==> src/rtl/pattern_scan_arbiter_if.sv <==
// Requester and result bundle for pattern_scan_arbiter.
// Handshake: a beat transfers on a rising edge where valid and ready are both high; valid-side data is held until then.
interface pattern_scan_arbiter_if #(
    parameter int NREQ   = 4,
    parameter int WORD_W = 8,
    parameter int CNT_W  = 4
);
    localparam int ID_W = $clog2(NREQ);

    logic [NREQ-1:0]        req_valid;
    logic [NREQ*WORD_W-1:0] req_data;
    logic [NREQ-1:0]        req_ready;
    logic                   res_valid;
    logic [ID_W-1:0]        res_id;
    logic [CNT_W-1:0]       res_count;
    logic                   res_ready;

    modport master (
        output req_valid, req_data, res_ready,
        input  req_ready, res_valid, res_id, res_count
    );

    modport slave (
        input  req_valid, req_data, res_ready,
        output req_ready, res_valid, res_id, res_count
    );
endinterface

==> src/rtl/pattern_scan_arbiter.sv <==
// Round-robin scheduler sharing one serial non-overlapping pattern matcher among NREQ word sources.
// Words are scanned MSB-first; the per-word match count is returned tagged with the requester id.
module pattern_scan_arbiter #(
    parameter int               NREQ    = 4,
    parameter int               WORD_W  = 8,
    parameter int               PAT_W   = 4,
    parameter logic [PAT_W-1:0] PATTERN = 4'b1011,
    parameter int               CNT_W   = 4
) (
    input  logic                 clk,
    input  logic                 reset,
    pattern_scan_arbiter_if.slave bus,
    output logic                 busy,
    output logic [1:0]           dbg_state
);
    localparam int ID_W = $clog2(NREQ);
    localparam int SC_W = $clog2(PAT_W + 1);
    localparam int BC_W = $clog2(WORD_W);

    localparam logic [1:0] S_IDLE = 2'd0;
    localparam logic [1:0] S_SCAN = 2'd1;
    localparam logic [1:0] S_DONE = 2'd2;

    logic [1:0]        state;
    logic [ID_W-1:0]   rr_ptr;
    logic [ID_W-1:0]   gid;
    logic [WORD_W-1:0] shreg;
    logic [PAT_W-1:0]  window;
    logic [SC_W-1:0]   since_cnt;
    logic [BC_W-1:0]   bitcnt;
    logic [CNT_W-1:0]  count;
    logic              res_valid_q;
    logic [ID_W-1:0]   res_id_q;
    logic [CNT_W-1:0]  res_count_q;

    logic [NREQ-1:0]   grant;
    logic [ID_W-1:0]   grant_id;
    logic              grant_any;
    logic [ID_W-1:0]   idx_c;
    int                idx;

    // Grant search starts at rr_ptr and wraps; ready is never raised while reset is asserted.
    always_comb begin
        grant     = '0;
        grant_id  = '0;
        grant_any = 1'b0;
        idx       = 0;
        idx_c     = '0;
        if (state == S_IDLE && reset) begin
            for (int k = 0; k < NREQ; k++) begin
                idx = int'(rr_ptr) + k;
                if (idx >= NREQ) idx = idx - NREQ;
                idx_c = ID_W'(idx);
                if (!grant_any && bus.req_valid[idx_c]) begin
                    grant_any = 1'b1;
                    grant_id  = idx_c;
                end
            end
            if (grant_any) grant[grant_id] = 1'b1;
        end
    end

    assign bus.req_ready = grant;

    logic              bit_in;
    logic [PAT_W-1:0]  win_nxt;
    logic [SC_W-1:0]   since_nxt;
    logic              hit;
    logic [CNT_W-1:0]  cnt_nxt;

    // since_cnt counts fresh bits since the last match, so a match needs PAT_W unused bits.
    always_comb begin
        bit_in    = shreg[WORD_W-1];
        win_nxt   = {window[PAT_W-2:0], bit_in};
        since_nxt = (since_cnt == SC_W'(PAT_W)) ? since_cnt : since_cnt + 1'b1;
        hit       = (win_nxt == PATTERN) && (since_nxt == SC_W'(PAT_W));
        cnt_nxt   = (hit && count != '1) ? count + 1'b1 : count;
    end

    always_ff @(posedge clk or negedge reset) begin
        if (!reset) begin
            state       <= S_IDLE;
            rr_ptr      <= '0;
            gid         <= '0;
            shreg       <= '0;
            window      <= '0;
            since_cnt   <= '0;
            bitcnt      <= '0;
            count       <= '0;
            res_valid_q <= 1'b0;
            res_id_q    <= '0;
            res_count_q <= '0;
        end else begin
            case (state)
                S_IDLE: begin
                    if (grant_any) begin
                        shreg     <= bus.req_data[grant_id*WORD_W +: WORD_W];
                        gid       <= grant_id;
                        window    <= '0;
                        since_cnt <= '0;
                        count     <= '0;
                        bitcnt    <= '0;
                        state     <= S_SCAN;
                    end
                end
                S_SCAN: begin
                    shreg     <= {shreg[WORD_W-2:0], 1'b0};
                    window    <= win_nxt;
                    count     <= cnt_nxt;
                    since_cnt <= hit ? '0 : since_nxt;
                    bitcnt    <= bitcnt + 1'b1;
                    if (bitcnt == BC_W'(WORD_W - 1)) begin
                        state       <= S_DONE;
                        res_valid_q <= 1'b1;
                        res_id_q    <= gid;
                        res_count_q <= cnt_nxt;
                    end
                end
                S_DONE: begin
                    if (bus.res_ready) begin
                        res_valid_q <= 1'b0;
                        rr_ptr      <= (int'(gid) == NREQ - 1) ? '0 : gid + 1'b1;
                        state       <= S_IDLE;
                    end
                end
                default: state <= S_IDLE;
            endcase
        end
    end

    assign bus.res_valid = res_valid_q;
    assign bus.res_id    = res_id_q;
    assign bus.res_count = res_count_q;
    assign busy          = (state == S_SCAN) || (state == S_DONE);
    assign dbg_state     = state;
endmodule

==> src/flat_wrapper.sv <==
// flat-port wrapper written by rule: the top's interface ports become plain ports
module pattern_scan_arbiter_flat 
#(
    parameter int               NREQ    = 4,
    parameter int               WORD_W  = 8,
    parameter int               PAT_W   = 4,
    parameter logic [PAT_W-1:0] PATTERN = 4'b1011,
    parameter int               CNT_W   = 4
)
  (clk, reset, busy, dbg_state, bus_req_valid, bus_req_data, bus_res_ready, bus_req_ready, bus_res_valid, bus_res_id, bus_res_count);
  pattern_scan_arbiter_if #(.NREQ(NREQ), .WORD_W(WORD_W), .CNT_W(CNT_W)) bus_i ();
  input  logic clk;
  input  logic reset;
  output logic busy;
  output logic [1:0] dbg_state;
  input wire logic [$bits(bus_i.req_valid)-1:0] bus_req_valid;
  input wire logic [$bits(bus_i.req_data)-1:0] bus_req_data;
  input wire logic [$bits(bus_i.res_ready)-1:0] bus_res_ready;
  output wire logic [$bits(bus_i.req_ready)-1:0] bus_req_ready;
  output wire logic [$bits(bus_i.res_valid)-1:0] bus_res_valid;
  output wire logic [$bits(bus_i.res_id)-1:0] bus_res_id;
  output wire logic [$bits(bus_i.res_count)-1:0] bus_res_count;
  assign bus_i.req_valid = bus_req_valid;
  assign bus_i.req_data = bus_req_data;
  assign bus_i.res_ready = bus_res_ready;
  assign bus_req_ready = bus_i.req_ready;
  assign bus_res_valid = bus_i.res_valid;
  assign bus_res_id = bus_i.res_id;
  assign bus_res_count = bus_i.res_count;
  pattern_scan_arbiter #(.NREQ(NREQ), .WORD_W(WORD_W), .PAT_W(PAT_W), .PATTERN(PATTERN), .CNT_W(CNT_W)) u_core (.clk(clk), .reset(reset), .bus(bus_i), .busy(busy), .dbg_state(dbg_state));
endmodule
==> config.mk <==
export PLATFORM = asap7
export DESIGN_NAME = pattern_scan_arbiter_flat
export DESIGN_NICKNAME = d
export VERILOG_FILES = /design/src/rtl/pattern_scan_arbiter_if.sv /design/src/rtl/pattern_scan_arbiter.sv /design/src/flat_wrapper.sv
export SDC_FILE = /design/constraint.sdc
export NUM_CORES = 1
export LEC_CHECK = 0
export ABC_AREA = 0
export BUFFER_PORTS_ARGS = -buffer_cell BUFx2_ASAP7_75t_R
export CORE_MARGIN = 0.75
export CORE_UTILIZATION = 45
export CORNER = BC
export CTS_BUF_LIST = BUFx16f_ASAP7_75t_R
export DETAILED_ROUTE_END_ITERATION = 7
export PLACE_DENSITY = 0.73
export SLEW_MARGIN = 20
export SYNTH_ARGS = -nofsm -noshare
export SYNTH_HDL_FRONTEND = slang
export SYNTH_SLANG_ARGS = --single-unit
==> constraint.sdc <==
# times in ps, capacitances in fF
create_clock -name clk -period 489 [get_ports clk]
set_input_delay 97.8 -clock clk [delete_from_list [all_inputs] [get_ports clk]]
set_output_delay 97.8 -clock clk [all_outputs]
set_load 5 [all_outputs]
==> results.md, run 1 <==
- Number of setup violations in the final report: 0
- Outcome: finished, final reports clean
- Setup clock skew after layout: 3.085 ps
- Average wire per standard cell: 1.558 microns
- Pin count of the biggest net entering global routing: 35
- Diodes inserted: 0
- Mean Syn Cell Area: 0.1410 sq um
- Vias in the first global route: 2237
- Dpl ws: 143.3 ps
- Fill cell total of the finished layout: 370
- Share of cells above drive strength 1: 35.33%
- Required time at the worst-slack endpoint: 391 ps
- TritonCTS clock tree: built
- Sequential share of the synthesized area: 42.32%
- Category of the worst setup path capture point: primary output
- Core footprint: 66.48 sq um
- Power Dens Cells: 17470 nW/um^2
- Flops & latches, synth: 34
- Die Y: 9.727 microns
- Effective utilization at floorplan: 45.81%
- Inst Count DP: 352
- Startpoint-to-endpoint class of the critical path: primary input to primary output
- Total via count after detailed routing: 2318
- Fin nets: 338
- Number of buffers created by CTS: 5
- Number of instances resized during post-cts repair: 0
- Setup ws final: 143.5 ps
- Fin Setup TNS: 0 ps
- Part of the cycle the worst path needs: 70.66%
- Final hold violations: 0
- Static Leakage: 18.26 nW
- Final period demand of the worst path: 345.5 ps
- Width of the chip: 9.727 microns
- Power, Total: 0.6708 mW
- Length of the first detailed-routing pass in iterations: 3
- Routed Antenna Nets: 0
- Port Buffer Count: 52
- Area growth syn-to-layout: 26.04%
- Slew at the pin with the worst max-slew slack: 73.04 ps
- Crit path max fanout: 9
- Storage element area: 12.89 sq um
- Summed instance area of the synthesized netlist: 30.46 sq um
- Skew-Pair Late Insertion Delay: 32 ps
- Number of DRC violations after detailed routing: 0
- Post-CTS Hold Fix Bufs: 0
- Sink count of the clock tree: 34
- RSZ-0062 raised after global routing: false
- VDD IR-drop max: 4032 uV
- Wire length of the first global-routing pass: 969 microns
- Largest buffer count on any clock path: 2
- Data arrival time of the worst path: 248 ps
- Tightest slew margin relative to the limit: 77.17%
- Post-CTS Setup Bufs: 0
- Final non-filler cell total: 360
- Floorplan die area: 94.61 sq um
- Type of the most critical hold path: flip-flop to flip-flop
- Timing-limited maximum frequency: 2894 MHz
- H-tree level count: 2
- Final Slew Violations: 0
- Global routing usage summed across all routing layers: 7.793%
- Count of cell types in the netlist: 31
- Vias per cell: 6.439
- First-iteration detailed-routing DRC count: 47
- Number of instances in the synthesized netlist: 216
- Startpoint type of the worst setup path: primary input
- Final HPWL from detailed placement: 451 microns
- Clock input transition at the sequential cells of the worst setup and hold paths: 7 ps
- Buffer type at the clock tree root: BUFx16f
- Yosys Warn Count: 1
- Site row count: 30
- Sum of routed wire length over all layers: 561 microns
- Number of ports placed on the die boundary: 53
- Placer congestion estimate: 0.5387
- Multi-input combinational cell area: 15.51 sq um
- Number of maximum-capacitance violations: 0
- GRT overflow: 0
-- power breakdown --
group / internal, mW / switching (mW) / leakage (nW) / total [mW]
Combinational: 0.149 / 0.171 / 12.7 / 0.320
Sequential: 0.164 / 0.0476 / 3.85 / 0.212
Clock: 0.0945 / 0.0447 / 1.71 / 0.139
Total: 0.407 / 0.263 / 18.3 / 0.671
-- through the flow --
stage	instance area [sq um]	utilization, %	hold slack (ps)
after floorplan	31.90	-	37.27
after global placement	36.63	55.09	38.23
after detailed placement	36.63	55.09	39.45
after CTS	38.39	57.74	39.67
after global routing	38.39	57.74	40.44
final	38.39	57.74	40.01
-- cells in the mapped netlist, drive strengths merged --
cell type	count	share of area, %
AND2	6	1.7
AND3	8	2.7
AND5	1	0.38
AO21	34	9.8
AO211	1	0.77
AO22	2	0.86
AO32	8	3.1
AOI21	4	1.5
AOI211	1	0.57
AOI22	7	3.4
AOI221	2	1.3
BUF	10	3.0
DFFASRHQN	34	42
INV	25	3.6
NAND2	11	3.4
NOR2	5	1.4
OA21	16	5.4
OA211	10	3.8
OAI21	6	2.3
OAI22	5	2.4
OR2	7	2.0
OR3	8	2.3
OR4	1	0.34
TIEHI	1	0.14
XNOR2	1	0.53
XOR2	2	1.1
-- per-layer routing --
layer / vias to the layer above / track usage (%) / part of all wire, % / routed length [microns]
M6: 0 / 0 / 0 / 0
M7: - / 0 / 0 / 0
M2: 1247 / 16.45 / 37 / 210
M1: 906 / - / - / -
M4: 15 / 4.939 / 13 / 75
M5: 0 / 2.648 / 2.3 / 13
M3: 150 / 14.34 / 47 / 262
-- cells in the final DEF, fill, tap and decap left out, drive strengths merged --
cell,instances
OR3,8
NOR2,5
AO211,1
INV,28
OR4,1
OA211,10
AO32,8
AND3,8
AOI22,7
AND2,6
AOI21,4
NAND2,11
AOI211,1
AO21,34
AO22,2
OAI22,5
AOI221,2
TIEHI,34
OR2,7
AND5,1
BUF,58
OA21,16
DFFASRHQN,34
OAI21,6
XOR2,2
XNOR2,1
-- area by class of cell --
type / count / area share [%]
Clock buffer: 5 / 4.178
Clock inverter: 3 / 0.4178
Inverter: 25 / 2.886
Multi-Input combinational cell: 146 / 40.41
Sequential cell: 34 / 33.57
Tap cell: 60 / 4.558
Tie cell: 34 / 3.874
Timing Repair Buffer: 53 / 10.10
-- kinds of logic after synthesis --
group                  after synthesis  synth area share (%)
buffers and inverters               35                 6.606
XOR/XNOR                             3                 1.580
AO/OA/AOI/OAI                       96                 35.14
flip-flops                          34                 42.32
other                                1                0.1436
AND/OR/NAND/NOR                     47                 14.22
-- flip-flops by register name, indices dropped and copies added, names as in the netlist --
signal	count
u_core.shreg	8
u_core.rr_ptr	2
u_core.window	3
u_core.count	4
u_core.gid	2
u_core.dbg_state	2
u_core.since_cnt	3
u_core.bus.res_id	2
u_core.bus.res_count	4
u_core.bus.res_valid	1
u_core.bitcnt	3
-- critical path: stages --
cell and delay [ps]:
BUFx2 12, INVx1 8, AOI221x1 32, OA21x2 33
AND3x1 36, BUFx2 27
-- worst paths after layout --
check                               startpoint                      end  slack [ps]  depth (start not counted)
max                           bus_req_valid[1]         bus_req_ready[1]         143                          6
min                           u_core.bitcnt[2]         u_core.bitcnt[2]          40                          1
max reg2reg                u_core.dbg_state[1]      u_core.since_cnt[1]         275                          5
min reg2reg                   u_core.bitcnt[2]         u_core.bitcnt[2]          40                          1
max in group asynchronous                reset          u_core.shreg[5]         380                          2
min in group asynchronous                reset  u_core.bus.res_count[3]          91                          2
Power figures use the tool's default switching activity.
==> run 2, diff against run 1 <==
--- a/config.mk
+++ b/config.mk
@@ -12,7 +12,7 @@
 export CORNER = BC
 export CTS_BUF_LIST = BUFx16f_ASAP7_75t_R
 export DETAILED_ROUTE_END_ITERATION = 7
-export PLACE_DENSITY = 0.73
+export PLACE_DENSITY = 0.76
 export SLEW_MARGIN = 20
 export SYNTH_ARGS = -nofsm -noshare
 export SYNTH_HDL_FRONTEND = slang
==> constraint.sdc (replaced) <==
# times in ps, capacitances in fF
create_clock -name clk -period 305 [get_ports clk]
set_input_delay 61 -clock clk [delete_from_list [all_inputs] [get_ports clk]]
set_output_delay 61 -clock clk [all_outputs]
set_load 5 [all_outputs]
==> run 2 against run 1 <==
  * Non-clock buffer count rose by 2
  * Cell area grew 0.57%
  * Sequential power is 60% higher
  * First-iteration DRC count decreased by 2.1%
  * Worst setup slack got worse by 110 ps
  * Sequential cell count is the same
  * Count of clock-buffer cells in the layout did not move
==> results.md, run 2 (synthesis results as in run 1) <==
- Storage element area: 12.89 sq um (unchanged)
- Startpoint-to-endpoint class of the critical path: flip-flop to primary output
- Pin count of the biggest net entering global routing: 35 (unchanged)
- Crit path max fanout: 9 (unchanged)
- Instance area after placement: 36.80 sq um (+0.48%)
- Length of the first detailed-routing pass in iterations: 3 (unchanged)
- Flip-flop count of the largest register after layout: 8 (unchanged)
- Net switching power: 0.4272 mW (+62%)
- GRT overflow: 0 (unchanged)
- Timing-limited maximum frequency: 3627 MHz
- Top library cells by usage in the layout, fill and taps aside: 52 x BUFx2, 34 x AO21x1, 34 x DFFASRHQNx1, 34 x TIEHIx1, 24 x INVx1
- Register bank with the most flops: u_core.shreg
- H-tree level count: 2 (unchanged)
- Leading cell type in the layout, fill and taps excluded: BUFx2
- Count of cells along the worst hold path: 1 (unchanged)
- Fin nets: 340 (+0.59%)
- Post-route cell area: 38.61 sq um (+0.57%)
- Fin Setup TNS: 0 ps (unchanged)
- VDD IR-drop max: 5746 uV (+42%)
- Clock share of power: 21.2% (+0.4 points)
- Average wire per standard cell: 1.575 microns (+1.0%)
- Setup ws final: 29.29 ps (-114.2 ps)
- Net switching share of the total power: 39.41% (+0.15 points)
- Effective utilization at floorplan: 45.81% (unchanged)
- Diodes inserted: 0 (unchanged)
- Startpoint type of the worst setup path: flip-flop
- Internal power of the cells: 0.6566 mW (+61%)
- Dpl ws: 38.03 ps (-105.3 ps)
- RSZ-0062 raised after global routing: false
- Number of DRC violations after detailed routing: 0 (unchanged)
- Ordered list of cells on the worst path: AOI221x1 -> OAI21x1 -> AND3x1 -> BUFx2
- Wire length of the first global-routing pass: 988 microns (+2.0%)
- Part of the cycle the worst path needs: 90.40%
- Combinational Power Share: 47.5% (-0.2 points)
- Standard cell with the maximum stage delay on the critical path: DFFASRHQNx1
- Sequential cell fraction of total power: 31.3% (-0.3 points)
- Global routing usage summed across all routing layers: 7.802% (+0.0086 points)
- Port Buffer Count: 52 (unchanged)
- Buffer type at the clock tree root: BUFx16f
- Critical hold path startpoint: u_core.bitcnt[2]
- Multi-input combinational cell area: 15.51 sq um (unchanged)
- Placer congestion estimate: 0.5637 (+4.6%)
- Width of the chip: 9.727 microns (unchanged)
- Number of setup violations in the final report: 0 (unchanged)
- TritonCTS clock tree: built
- Worst R2R Start: u_core.rr_ptr[0]
- Power Dens Cells: 28070 nW/um^2 (+61%)
- CP peak stage delay: 55 ps (+19 ps)
- Final hold violations: 0 (unchanged)
- Sink count of the clock tree: 34 (unchanged)
- Final HPWL from detailed placement: 445.3 microns (-1.3%)
- Vias per cell: 6.420 (-0.30%)
- Number of maximum-capacitance violations: 0 (unchanged)
- Final non-filler cell total: 362 (+0.56%)
- Number of buffers created by CTS: 5 (unchanged)
- Skew-Pair Late Insertion Delay: 31 ps (about the same)
- Layout Utilization: 58.07% (+0.33 points)
- Area growth syn-to-layout: 26.76%
- Number of cells traversed by the worst register-to-register path: 6 (+1)
- Final period demand of the worst path: 275.7 ps
- Die Y: 9.727 microns (unchanged)
- Fill cell total of the finished layout: 358 (-3.2%)
- Number of ports placed on the die boundary: 53 (unchanged)
- Worst Hold Path EP: u_core.bitcnt[2]
- Inst Count DP: 354 (+0.57%)
- Sum of routed wire length over all layers: 570 microns (+1.6%)
- Data arrival time of the worst path: 215 ps (-33 ps)
- Worst flop-to-flop path endpoint: u_core.shreg[6]
- Share of cells above drive strength 1: 36.09% (+0.76 points)
- Worst reg2reg setup slack: 90 ps (-185 ps)
- Vias in the first global route: 2218 (-0.85%)
- Site row count: 30 (unchanged)
- Final Slew Violations: 0 (unchanged)
- Post-CTS Setup Bufs: 0 (unchanged)
- First-iteration detailed-routing DRC count: 46 (-2.1%)
- Setup clock skew after layout: 2.174 ps (-0.9108 ps)
- Core footprint: 66.48 sq um (unchanged)
- Category of the worst setup path capture point: primary output
- Routed Antenna Nets: 0 (unchanged)
- Slew at the pin with the worst max-slew slack: 81.22 ps (+8.177 ps)
- Tightest slew margin relative to the limit: 74.62% (-2.6 points)
- Largest buffer count on any clock path: 2 (unchanged)
- Outcome: finished, final reports clean
- Type of the most critical hold path: flip-flop to flip-flop
- Required time at the worst-slack endpoint: 244 ps (-147 ps)
- Total via count after detailed routing: 2324 (+0.26%)
- Number of instances resized during post-cts repair: 0 (unchanged)
- Static Leakage: 18.52 nW (+1.4%)
- Clock input transition at the sequential cells of the worst setup and hold paths: 8 ps (about the same)
- Floorplan die area: 94.61 sq um (unchanged)
- Post-CTS Hold Fix Bufs: 0 (unchanged)
[run 2: cell count changes in the layout (fill, tap and decap cells not counted)]
cell	previous run	this run
BUFx3	1	3
INVx1	25	24
INVx4	0	1
[run 2: cell type report]
cell class,instances,area share [%]
inverter,25,2.870
tap,60,4.532
clock buffer,5,4.154
multi-input combinational,146,40.18
timing repair buffer,55,10.50
tie,34,3.852
sequential,34,33.38
clock inverter,3,0.5287
[run 2: worst max-delay path by stage]
stage / slack, ps / end / start / cells past startpoint
floorplan: 61 / bus_req_ready[2] / bus_req_valid[3] / 6
global placement: 42 / bus_req_ready[2] / bus_req_valid[1] / 6
detailed placement: 38 / bus_req_ready[2] / bus_req_valid[1] / 6
CTS: 30 / bus_req_ready[2] / u_core.rr_ptr[1] / 5
global route: 22 / bus_req_ready[2] / u_core.rr_ptr[1] / 5
finish: 29 / bus_req_ready[2] / u_core.rr_ptr[0] / 4
[run 2: power by group through the flow]
stage | clock network (mW) | logic (mW) | registers (mW)
2_1_floorplan | 0 | 0.464 | 0.330
3_3_place_gp | 0 | 0.511 | 0.341
3_5_place_dp | 0 | 0.515 | 0.341
4_1_cts | 0.231 | 0.518 | 0.340
5_1_grt | 0.237 | 0.543 | 0.344
6_report | 0.229 | 0.515 | 0.339
[run 2: worst max-delay path: cells and delay by family, from the launching register on]
kind	cells	cell delay, ps
AOI/OAI and AO/OA	2	82
buffers and inverters	1	20
DFF	1	55
and+or+nand+nor	1	24
[run 2: through the flow]
step	total power [mW]	hold WS (ps)
2_1_floorplan	0.7946	37.27
3_3_place_gp	0.8517	38.11
3_5_place_dp	0.8566	38.87
4_1_cts	1.088	39.07
5_1_grt	1.124	39.66
6_report	1.084	38.82
[run 2: routing by layer]
| metal | up-vias | wire length [microns] | GRT usage [%] |
|---|---|---|---|
| M1 | 910 | - | - |
| M2 | 1251 | 218 | 17.28 |
| M3 | 144 | 262 | 14.28 |
| M4 | 19 | 75 | 4.306 |
| M5 | 0 | 14 | 2.515 |
| M6 | 0 | 0 | 0 |
| M7 | - | 0 | 0 |
==> run 3, diff against run 2 <==
--- a/config.mk
+++ b/config.mk
@@ -12,7 +12,7 @@
 export CORNER = BC
 export CTS_BUF_LIST = BUFx16f_ASAP7_75t_R
 export DETAILED_ROUTE_END_ITERATION = 7
-export PLACE_DENSITY = 0.76
+export PLACE_DENSITY = 0.73
 export SLEW_MARGIN = 20
 export SYNTH_ARGS = -nofsm -noshare
 export SYNTH_HDL_FRONTEND = slang
==> constraint.sdc (replaced) <==
# times in ps, capacitances in fF
create_clock -name clk -period 290 [get_ports clk]
set_input_delay 58 -clock clk [delete_from_list [all_inputs] [get_ports clk]]
set_output_delay 58 -clock clk [all_outputs]
set_load 5 [all_outputs]
==> run 3 against run 2 <==
  * Via count decreased by 0.52%
  * Cell area unchanged
  * Hold slack got worse by 0.076 ps
  * Clock skew decreased by 0.20 ps
  * Largest cell class unchanged
  * Highest routed layer unchanged
==> results.md, run 3 (synthesis results as in run 1) <==
- Startpoint-to-endpoint class of the critical path: flip-flop to primary output
- Share of cells above drive strength 1: 36.09% (unchanged)
- Number of setup violations in the final report: 0 (unchanged)
- Top library cells by usage in the layout, fill and taps aside: 52 x BUFx2, 34 x AO21x1, 34 x DFFASRHQNx1, 34 x TIEHIx1, 24 x INVx1
- TritonCTS clock tree: built
- Routed Antenna Nets: 0 (unchanged)
- Final HPWL from detailed placement: 446.3 microns (+0.22%)
- Die Y: 9.727 microns (unchanged)
- Dpl ws: 29.71 ps (-8.321 ps)
- Fin Setup TNS: 0 ps (unchanged)
- Pin count of the biggest net entering global routing: 35 (unchanged)
- Total via count after detailed routing: 2312 (-0.52%)
- Post-CTS Hold Fix Bufs: 0 (unchanged)
- Vias per cell: 6.387 (-0.52%)
- Skew-Pair Late Insertion Delay: 31 ps (about the same)
- Fin nets: 340 (unchanged)
- Site row count: 30 (unchanged)
- Standard cell with the maximum stage delay on the critical path: DFFASRHQNx1
- VDD IR-drop max: 6179 uV (+7.6%)
- Port Buffer Count: 52 (unchanged)
- Floorplan die area: 94.61 sq um (unchanged)
- Width of the chip: 9.727 microns (unchanged)
- Placer congestion estimate: 0.5479 (-2.8%)
- Setup clock skew after layout: 1.978 ps (-0.1966 ps)
- Timing-limited maximum frequency: 3693 MHz
- Diodes inserted: 0 (unchanged)
- Tightest slew margin relative to the limit: 75.43% (+0.81 points)
- Final period demand of the worst path: 270.8 ps
- Sum of routed wire length over all layers: 571 microns (+0.18%)
- Flip-flop count of the largest register after layout: 8 (unchanged)
- Setup ws final: 19.24 ps (-10.05 ps)
- Ordered list of cells on the worst path: INVx2 -> AOI221x1 -> OAI21x1 -> AND3x1 -> BUFx2
- Largest buffer count on any clock path: 2 (unchanged)
- Average wire per standard cell: 1.577 microns (+0.18%)
- Startpoint type of the worst setup path: flip-flop
- Vias in the first global route: 2228 (+0.45%)
- Number of ports placed on the die boundary: 53 (unchanged)
- Register bank with the most flops: u_core.shreg
- Area growth syn-to-layout: 26.76% (unchanged)
- Crit path max fanout: 9 (unchanged)
- Global routing usage summed across all routing layers: 7.580% (-0.22 points)
- Static Leakage: 18.52 nW (unchanged)
- Number of maximum-capacitance violations: 0 (unchanged)
- Required time at the worst-slack endpoint: 232 ps (-12 ps)
- Power, Total: 1.140 mW (+5.2%)
- Power Dens Cells: 29520 nW/um^2 (+5.2%)
- H-tree level count: 2 (unchanged)
- Final Slew Violations: 0 (unchanged)
- Outcome: finished, final reports clean
- Data arrival time of the worst path: 213 ps (-2 ps)
- Effective utilization at floorplan: 45.81% (unchanged)
- Part of the cycle the worst path needs: 93.37%
- Clock input transition at the sequential cells of the worst setup and hold paths: 8 ps (about the same)
- First-iteration detailed-routing DRC count: 54 (+17%)
- Number of instances resized during post-cts repair: 0 (unchanged)
- Leading cell type in the layout, fill and taps excluded: BUFx2
- Number of buffers created by CTS: 5 (unchanged)
- RSZ-0062 raised after global routing: false
- Type of the most critical hold path: flip-flop to flip-flop
- Number of DRC violations after detailed routing: 0 (unchanged)
- Length of the first detailed-routing pass in iterations: 4 (+1)
- Core footprint: 66.48 sq um (unchanged)
- Slew at the pin with the worst max-slew slack: 78.62 ps (-2.597 ps)
- Sink count of the clock tree: 34 (unchanged)
- Wire length of the first global-routing pass: 954 microns (-3.4%)
- Post-route cell area: 38.61 sq um (unchanged)
- GRT overflow: 0 (unchanged)
- Category of the worst setup path capture point: primary output
- Fill cell total of the finished layout: 355 (-0.84%)
- Instance area after placement: 36.80 sq um (unchanged)
- CP peak stage delay: 53 ps (-2 ps)
- Buffer type at the clock tree root: BUFx16f
- Final hold violations: 0 (unchanged)
- Post-CTS Setup Bufs: 0 (unchanged)
==> run 3: cell counts in the layout (fill, tap and decap cells not counted) <==
No cell type changed its count.
==> run 3: final timing paths <==
path / start / cells after the start / endpoint / slack, ps
worst max-delay path: u_core.rr_ptr[1] / 5 / bus_req_ready[2] / 19
worst min-delay path: u_core.bitcnt[2] / 1 / u_core.bitcnt[2] / 39
min in group asynchronous: reset / 2 / u_core.bus.res_count[3] / 49
worst min register to register: u_core.bitcnt[2] / 1 / u_core.bitcnt[2] / 39
max in group asynchronous: reset / 2 / u_core.rr_ptr[1] / 221
worst max register to register: u_core.rr_ptr[0] / 7 / u_core.shreg[0] / 73
==> run 3: routing by layer <==
layer	vias to the layer above	wire length [microns]	global-route usage, %
M1	910	-	-
M2	1237	206	15.05
M3	145	279	15.06
M4	20	70	4.517
M5	0	14	2.427
M6	0	0	0
M7	-	0	0
==> run 3: worst max-delay path, delay by kind of cell (launching register included) <==
| kind | cells | cell delay (ps) |
|---|---|---|
| AOI/OAI and AO/OA | 2 | 72 |
| DFF | 1 | 53 |
| buffers and inverters | 2 | 31 |
| and+or+nand+nor | 1 | 24 |
==> run 3: where the power goes <==
group	total (mW)	internal, mW	switching [mW]	leakage [nW]
Clock	0.240	0.161	0.0792	1.76
Combinational	0.543	0.253	0.291	12.9
Sequential	0.356	0.277	0.0794	3.85
Total	1.14	0.691	0.449	18.5
==> run 3: metrics by stage <==
stage | utilization, % | hold WS (ps) | instances
6_report | 58.07 | 38.74 | 362
4_1_cts | 58.07 | 38.73 | 362
5_1_grt | 58.07 | 40.67 | 362
3_5_place_dp | 55.35 | 38.52 | 354
3_3_place_gp | 55.35 | 38.16 | 354
2_1_floorplan | - | 37.27 | 249
==> run 3: cell type report <==
| cell class | instances | area [sq um] | share of cell area [%] |
|---|---|---|---|
| multi-input combinational | 146 | 15.51 | 40.18 |
| sequential | 34 | 12.89 | 33.38 |
| timing repair buffer | 55 | 4.053 | 10.50 |
| tap | 60 | 1.750 | 4.532 |
| clock buffer | 5 | 1.604 | 4.154 |
| tie | 34 | 1.487 | 3.852 |
| inverter | 25 | 1.108 | 2.870 |
| clock inverter | 3 | 0.2041 | 0.5287 |
